$ cat src/rtl/fifo_modport.sv
// Single-clock 32x32 synchronous FIFO exposing the write-side signal set plus a
// minimal read port; storage has its own synchronous clear independent of hw_rst.
module fifo_modport #(
    parameter int DATA_W = 32,
    parameter int DEPTH  = 32
) (
    input  logic                       wclk,
    input  logic                       hw_rst,
    input  logic                       mem_rst,
    input  logic                       sw_rst,
    input  logic [DATA_W-1:0]          wdata,
    input  logic                       write_enable,
    input  logic [$clog2(DEPTH)-1:0]   afull_value,
    input  logic                       read_enable,
    output logic [DATA_W-1:0]          rdata,
    output logic                       rdempty,
    output logic                       underflow,
    output logic                       wfull,
    output logic                       wr_almost_ful,
    output logic                       overflow,
    output logic [$clog2(DEPTH):0]     fifo_write_count,
    output logic [$clog2(DEPTH):0]     wr_level
);
    localparam int AW = $clog2(DEPTH);
    localparam logic [AW:0] DEPTH_CNT = (AW+1)'(DEPTH);

    logic [AW:0]       wptr_reg, rptr_reg, count_reg;
    logic              overflow_reg, underflow_reg;
    logic [DATA_W-1:0] rdata_reg;
    logic [DATA_W-1:0] mem [DEPTH];

    logic full, empty, wr_acc, rd_acc;

    // Acceptance is decided purely on pre-edge count, so a full FIFO drops a
    // write even when a read frees a slot in the same cycle (and vice versa).
    assign full   = (count_reg == DEPTH_CNT);
    assign empty  = (count_reg == '0);
    assign wr_acc = write_enable && !full  && !sw_rst && hw_rst;
    assign rd_acc = read_enable  && !empty && !sw_rst && hw_rst;

    always_ff @(posedge wclk or negedge hw_rst) begin
        if (!hw_rst) begin
            wptr_reg      <= '0;
            rptr_reg      <= '0;
            count_reg     <= '0;
            overflow_reg  <= 1'b0;
            underflow_reg <= 1'b0;
            rdata_reg     <= '0;
        end else if (sw_rst) begin
            wptr_reg      <= '0;
            rptr_reg      <= '0;
            count_reg     <= '0;
            overflow_reg  <= 1'b0;
            underflow_reg <= 1'b0;
        end else begin
            if (wr_acc)
                wptr_reg <= wptr_reg + 1'b1;
            if (rd_acc) begin
                rptr_reg  <= rptr_reg + 1'b1;
                rdata_reg <= mem[rptr_reg[AW-1:0]];
            end
            case ({wr_acc, rd_acc})
                2'b10:   count_reg <= count_reg + 1'b1;
                2'b01:   count_reg <= count_reg - 1'b1;
                default: count_reg <= count_reg;
            endcase
            overflow_reg  <= write_enable && full;
            underflow_reg <= read_enable && empty;
        end
    end

    // Storage is outside the hw_rst domain; mem_rst wipes it and wins over a write.
    always_ff @(posedge wclk) begin
        if (!mem_rst) begin
            for (int i = 0; i < DEPTH; i++)
                mem[i] <= '0;
        end else if (wr_acc) begin
            mem[wptr_reg[AW-1:0]] <= wdata;
        end
    end

    assign rdata            = rdata_reg;
    assign rdempty          = empty;
    assign wfull            = full;
    assign overflow         = overflow_reg;
    assign underflow        = underflow_reg;
    assign fifo_write_count = count_reg;
    assign wr_level         = DEPTH_CNT - count_reg;
    assign wr_almost_ful    = (count_reg >= {1'b0, afull_value});
endmodule

$ cat config.mk
export PLATFORM = ihp-sg13g2
export DESIGN_NAME = fifo_modport
export DESIGN_NICKNAME = d
export VERILOG_FILES = /design/src/rtl/fifo_modport.sv
export SDC_FILE = /design/constraint.sdc
export NUM_CORES = 1
export LEC_CHECK = 0
export BUFFER_PORTS_ARGS = -buffer_cell sg13g2_buf_2
export CAP_MARGIN = 20
export CORE_MARGIN = 35
export CORE_UTILIZATION = 63
export CTS_BUF_LIST = sg13g2_buf_8
export CTS_CLUSTER_DIAMETER = 200
export DETAILED_ROUTE_END_ITERATION = 10
export GPL_TIMING_DRIVEN = 0
export PLACE_DENSITY = 0.83
export SYNTH_ARGS = -nofsm -noshare
export SYNTH_HDL_FRONTEND = slang
export SYNTH_SLANG_ARGS = --single-unit
$ cat constraint.sdc
create_clock -name wclk -period 2.4 [get_ports wclk]
set_input_delay 0.72 -clock wclk [delete_from_list [all_inputs] [get_ports wclk]]
set_output_delay 0.72 -clock wclk [all_outputs]
set_load 0.02 [all_outputs]
# Word level (Yosys, flattened, before mapping)
# Memory sizes are Yosys's and may differ from the RTL's. A register that Yosys moved wholly into a read port is not among the register bits.
# Cells that the tools add are included.
[op_classes]
add_sub_neg = 5
multipliers = 0
n_div = 0
n_lt_le_gt_ge = 1
eq_ne = 3
shift = 0
n_mux = 15
bitwise = 1
n_reduce_logical = 18
[ops]
columns = ["op", "count"]
rows = [
  ["32-bit two-way mux", 1],
  ["32-bit OR reduction", 1],
  ["6-bit two-way mux", 5],
  ["6-bit by 1-bit adder with 6-bit output, second input constant", 3],
  ["6-bit case mux with 2 select lines", 1],
  ["1-bit logical AND", 8],
  ["1-bit two-way mux", 7],
  ["6-bit equality test, second input constant", 1],
  ["6-bit by 5-bit greater-or-equal comparator with 1-bit output", 1],
  ["6-bit logical NOT", 1],
  ["6-bit by 1-bit subtractor with 6-bit output, second input constant", 1],
  ["6-bit subtractor, first input constant", 1],
  ["5-bit two-way mux", 1],
  ["1-bit logical NOT", 4],
  ["2-bit nonzero test", 2],
  ["3-bit nonzero test", 1],
  ["2-bit by 1-bit equality test with 1-bit output, second input constant", 1],
  ["2-bit equality test, second input constant", 1],
  ["2-bit AND reduction", 1],
  ["1-bit inverter", 1],
]
[totals]
ff_bits = 20
latch_bits = 0
mem_bits_rw = 1024
romBits = 0
in_bits = 43
output_inout_bits = 49
wordCells = 49
memories = 1
[mem_list]
columns = ["name", "depth", "width", "rd", "rd_ports_with_merged_regs", "wr", "line", "text"]
rows = [
  ["mem", 32, 32, 1, 1, 32, "30", "logic [DATA_W-1:0] mem [DEPTH];"],
]

# Depth between registers and ports, before layout
# Gate-level depths: netlist of the first run.
[logic_depth]
ltp_word = 10
mapped_depth = 12
mapped_depth_nobuf = 7

# Least setup slack after synthesis of the first run
# OpenSTA, ideal clock, no wires.
[synth_path]
path_type = "input -> output"
from = "in afull_value[0]"
to = "out wr_almost_ful"
arrival_time_ns = 1.247
required_ns = 1.680
path_slack_ns = 0.433
path_stages = 5
path_buffers = 0
cell_sequence = "a22oi_1 -> a21oi_1 -> a221oi_1 -> a221oi_1 -> o21ai_1"
[synth_via]
elab_chain_len = 1
[synth_lines]
columns = ["item", "line", "text"]
rows = [
  ["from (decl)", "13", "input logic [$clog2(DEPTH)-1:0] afull_value,"],
  ["6-bit by 5-bit greater-or-equal comparator with 1-bit output", "89", "assign wr_almost_ful = (count_reg >= {1'b0, afull_value});"],
  ["to (decl)", "19", "output logic wr_almost_ful,"],
]
# No other way between the ends.

==> results of run 1 <==
-- worst paths after layout --
kind                        startpoint     endpoint  slack (ps)  depth (start not counted)
min in group asynchronous       hw_rst  rptr_reg[4]         550                          1
min reg2reg                 mem[8][15]   mem[8][15]         290                          2
max reg2reg                rptr_reg[2]    rdata[20]         -70                         10
min                         mem[8][15]   mem[8][15]         290                          2
max in group asynchronous       hw_rst    rdata[22]        1330                          3
max                        rptr_reg[2]    rdata[20]         -70                         10
-- layout make-up --
cell class	count	share of cell area
clock buffers	191	0.0378
inverters	51	0.00263
plain buffers	574	0.106
clock inverters	1	0.000152
tie cells	1024	0.0624
multi-input cells	3289	0.305
flip-flops and latches	1074	0.442
repair buffers	553	0.0436
-- routing by layer --
layer,wire length [µm],vias to the layer above,global-route usage
Metal1,-,21200,-
Metal4,60000,484,0.0766
Metal3,143000,4470,0.295
Metal5,8040,-,0.0104
Metal2,130000,23600,0.396
-- timing repair --
action / 4_1_cts / 5_1_grt
resized for setup: 277 / 47
setup buffers: 2 / 3
pin swaps: 8 / 5
endpoints found under the setup margin: 1063 / 542
cloned: 0 / 0
-- power by group through the flow --
stage	Clock [mW]	Combinational (mW)	Sequential (mW)
after floorplan	0	1.02	24.8
after global placement	0	1.75	24.7
after detailed placement	0	1.99	24.7
after CTS	10.5	2.00	24.5
after global routing	11.1	2.19	24.4
final	10.8	2.12	24.5
-- critical path: stages, from the launching register on --
cell	delay [ps]
dfrbpq_1	180
buf_1	100
buf_4	120
buf_2	240
nor2_1	190
buf_2	180
buf_2	130
buf_1	290
a22oi_1	320
nand4_1	360
mux2_1	200
-- cell usage in the layout, fill, tap and decap left out, types with 175 or more instances in the layout --
| cell | count |
|---|---|
| nand2_1 | 986 |
| buf_8 | 283 |
| buf_1 | 445 |
| nand3_1 | 559 |
| buf_2 | 275 |
| mux4_1 | 256 |
| o21ai_1 | 1109 |
| dfrbpq_1 | 1073 |
| buf_16 | 175 |
| tiehi | 1024 |
-- cell families (layout without fill, tap and decap cells) --
logic type | Yosys count | after routing | share of synthesized area
XOR/XNOR | 14 | 14 | 0.00200
buffers and inverters | 626 | 1370 | 0.127
AO/OA/AOI/OAI | 1187 | 1187 | 0.107
flip-flops | 1074 | 1074 | 0.517
multiplexers | 294 | 294 | 0.103
other | 1 | 1024 | 0.0000713
AND/OR/NAND/NOR | 1794 | 1794 | 0.144
==> metrics, run 1 <==
outcome finished with violations; violated checks max-fanout violations, negative setup slack; RSZ-0062 raised after global routing false; first-pass GRT wire length approximately 450 mm; DR vias 49700; # IOs 92; Gate power share 0.057; peak supply drop ~9200 µV; P_int between 30 and 40 mW; Max Buffers Root-to-Sink 4; total CTS buffers 184; initial antenna violation count 1; largest area contributor in the netlist dfrbpq_1; die height about 470 µm; pin count of the biggest net entering global routing 17; Initial Utilization 0.639; Post-Layout Cell Count about 6800; Final period util 1.03; Routed WL 341 mm; final setup TNS -972 ps; Clk network pwr share 0.289; Slew Viols, Final 0; Hold Vio Cnt, Final 0; routed len/inst about 50 µm; Tap Cells 0; max-fanout violation count 1; DRC 0; dpl cell area 113000 µm²; synthesized area 102000 µm²; worst setup path class register to register; Clock Latency Late Sink 480 ps; PD cells ~310 nW/µm²; Max Cap Viol 0; WHS 288 ps; Seq pwr share 0.654; vias in the first global route 45700; Post-DP HPWL 277 mm; Clk Tree Root Cell buf_8; Largest register FFs ~1000; IO Port Bufs a little under 60; most frequent cell after synthesis o21ai_1; Post-DRT Antenna Nets 0; router iterations before antenna repair 7; area share of the largest cell type after synthesis 0.517; Layout fillers 6413; Sw Ratio 0.172; worst setup margin -67.0 ps; Synth area leaders dfrbpq_1 52%, o21ai_1 9.9%, mux4_1 9.6%; Tmin final 2470 ps; share of layout cells above drive strength 1 0.139; CTS tree done; LEAKAGE ~3500 nW; die area 223000 µm²; syn avg cell area 20.4 µm²; most frequent cells after synthesis 1109 x o21ai_1, 1074 x dfrbpq_1, 987 x nand2_1, 559 x nand3_1, 256 x mux4_1; critical path capture point type register; clk_skew around 26 ps; data arrival time of the worst path between 2000 and 3000 ps; H-tree depth 5; CTS clk-pin slew, worst paths ~30 ps; fmax 405 MHz; critical path launch point type register; FF+latch area between 50000 and 60000 µm²; Placed Instances 6562; # hold bufs at CTS 0; power consumption about 37 mW; Ant. Diodes 0; NumNets Final slightly below 7000; maximum fanout along the worst path 8; design area ~120000 µm²; gp weighted congestion approximately 0.63; core area about 160000 µm²; Layout area overhead 17.0%; #FFs+latches synth ~1100; clock sink count approximately 1100; Finish-stage setup viols 73; yosys warns 1; vias per cell approximately 7.4; Initial DRC Count 6333; Post-Synthesis Cells about 5000; Switch Pwr ~6.4 mW; sequential share of the synthesized area 0.517; Tightest Pin Transition 722 ps; Synth cell types 40; Worst EP required about 2700 ps; global route total overflow 0; Main synth FF type dfrbpq_1; chip width between 400 and 500 µm; Finished Core Util 0.747; Min-Delay Path Class register to register; # rows 105; Post-Place Setup Slack -1660 ps; Total GRT Usage 0.191; Slew HR 0.712; area of the multi-input gates between 30000 and 40000 µm²
No activity file was read; power rests on OpenSTA's default activity.
==> run 2: changes to the inputs <==
--- a/config.mk
+++ b/config.mk
@@ -14,6 +14,7 @@
 export DETAILED_ROUTE_END_ITERATION = 10
 export GPL_TIMING_DRIVEN = 0
 export PLACE_DENSITY = 0.83
+export REMOVE_ABC_BUFFERS = 1
 export SYNTH_ARGS = -nofsm -noshare
 export SYNTH_HDL_FRONTEND = slang
 export SYNTH_SLANG_ARGS = --single-unit
==> metrics, run 2 (synthesis results as in run 1) <==
outcome finished with violations; violated checks max-fanout violations, negative setup slack; area of the multi-input gates about 36000 µm²; Post-Place Setup Slack -2450 ps; CTS clk-pin slew, worst paths 30 ps; LEAKAGE 3810 nW; Finished Core Util 0.685; critical path capture point type register; worst setup path class input port to register; # IOs slightly above 90; Final period util 1.01; total CTS buffers between 150 and 200; R2R setup slack roughly 30 ps; pin count of the biggest net entering global routing 17; chip width about 470 µm; Max Buffers Root-to-Sink 4; max-fanout violation count 1; Placed Instances roughly 6300; Slew Viols, Final 0; routed len/inst 38.7 µm; die area around 220000 µm²; clk_skew 20.8 ps; initial antenna violation count 1; worst setup margin -12.8 ps; Routed WL roughly 250 mm; peak supply drop around 8000 µV; Clk Tree Root Cell buf_8; H-tree depth 5; Slew HR 0.747; power consumption 36.7 mW; CTS tree done; vias in the first global route 42700; dpl cell area 103000 µm²; Total GRT Usage 0.141; Initial Utilization 0.639; critical path launch point type input port; DRC 0; data arrival time of the worst path approximately 2700 ps; Metal3 Use GR 0.224; Clock Latency Late Sink around 470 ps; global route total overflow 0; Worst EP required between 2000 and 3000 ps; Metal4 usage 0.0218; share of layout cells above drive strength 1 0.0934; Slowest-stage cell, CP buf_1; Tightest Pin Transition roughly 630 ps; DR vias ~45000; Post-Layout Cell Count 6532; fmax between 400 and 500 MHz; FF+latch area roughly 53000 µm²; gp weighted congestion 0.484; core area about 160000 µm²; # hold bufs at CTS 0; maximum fanout along the worst path 8; # rows roughly 110; Layout area overhead 7.30%; router iterations before antenna repair 7; design area ~110000 µm²; Initial DRC Count roughly 4300; Layout fillers about 6900; Finish-stage setup viols 5; PD cells approximately 340 nW/µm²; Post-DRT Antenna Nets 0; CP max stage delay between 200 and 300 ps; Metal2 usage in global routing 0.328; die height around 470 µm; NumNets Final about 6600; Max Cap Viol 0; Hold Vio Cnt, Final 0; CP most frequent cell buf_4; first-pass GRT wire length about 360 mm; Tmin final 2410 ps; Largest register FFs between 1000 and 1500; IO Port Bufs ~90; clock sink count 1074; Post-DP HPWL 189 mm; most common cell after layout, fill and taps aside o21ai_1; crit-path cells buf_8 -> buf_8 -> buf_4 -> buf_4 -> nand3b_1 -> buf_4 -> or2_2 -> nor4_2 -> buf_2 -> nand2_2 -> buf_2 -> buf_4 -> buf_1 -> o21ai_1; vias per cell around 6.9; Min-Delay Path Class register to register; most frequent cells in the layout 1109 x o21ai_1, 1072 x dfrbpq_1, 1024 x tiehi; Tap Cells 0; GR peak layer Metal2
[run 2: changes by cell type in the layout (fill, tap and decap cells not counted), moves of 6 or more]
cell / delta
buf_16: -174
buf_1: +106
buf_4: -64
buf_8: -64
buf_2: -31
nand2_1: -6
nand2_2: +6
nor4_1: +6
nor4_2: -6
[run 2: power by group]
group / switching, mW / internal, mW
Clock: 4.77 / 5.88
Combinational: 1.06 / 0.552
Sequential: 0.0513 / 24.4
Total: 5.89 / 30.8
[run 2: layer usage]
metal / wire (µm) / vias up / part of all wire
Metal2: 113000 / 21400 / 0.45
Metal3: 110000 / 3044 / 0.43
Metal1: - / 20700 / -
Metal5: 1760 / - / 0.0070
Metal4: 27800 / 120 / 0.11
[run 2: cell type report]
type	instances	area share
Timing Repair Buffer	900	0.0734
Multi-Input combinational cell	3289	0.333
Clock inverter	1	0.000166
Sequential cell	1074	0.482
Clock buffer	191	0.0412
Tie cell	1024	0.0680
Inverter	51	0.00286
Antenna cell	2	0.0000996
[run 2: per-stage QoR]
stage	setup TNS (ps)	hold WS [ps]
after floorplan	-110940	264
after global placement	-8834150	274
after detailed placement	-1810670	278
after CTS	-44.4	286
after global routing	-69.6	299
final	-45.6	289
[run 2: final timing paths]
| check | startpoint | to | depth (start not counted) |
|---|---|---|---|
| worst max-delay path | hw_rst | mem[18][4] | 14 |
| worst min-delay path | mem[17][14] | mem[17][14] | 2 |
| worst min register to register | mem[17][14] | mem[17][14] | 2 |
| worst max register to register | rptr_reg[0] | rdata[20] | 7 |
| max in group asynchronous | hw_rst | rptr_reg[2] | 4 |
| min in group asynchronous | hw_rst | rdata[17] | 2 |
[run 2: worst max-delay path: cells and delay by family]
kind / cells / cell delay (ps)
buffers and inverters: 9 / 1340
and+or+nand+nor: 4 / 470
AOI/OAI and AO/OA: 1 / 180
[run 2: repair_timing]
| item | 4_1_cts | 5_1_grt |
|---|---|---|
| endpoints found under the setup margin | 1073 | 594 |
| pin swaps | 6 | 4 |
| cloned | 0 | 0 |
| gates resized for setup | 326 | 49 |
| setup buffers | 28 | 6 |
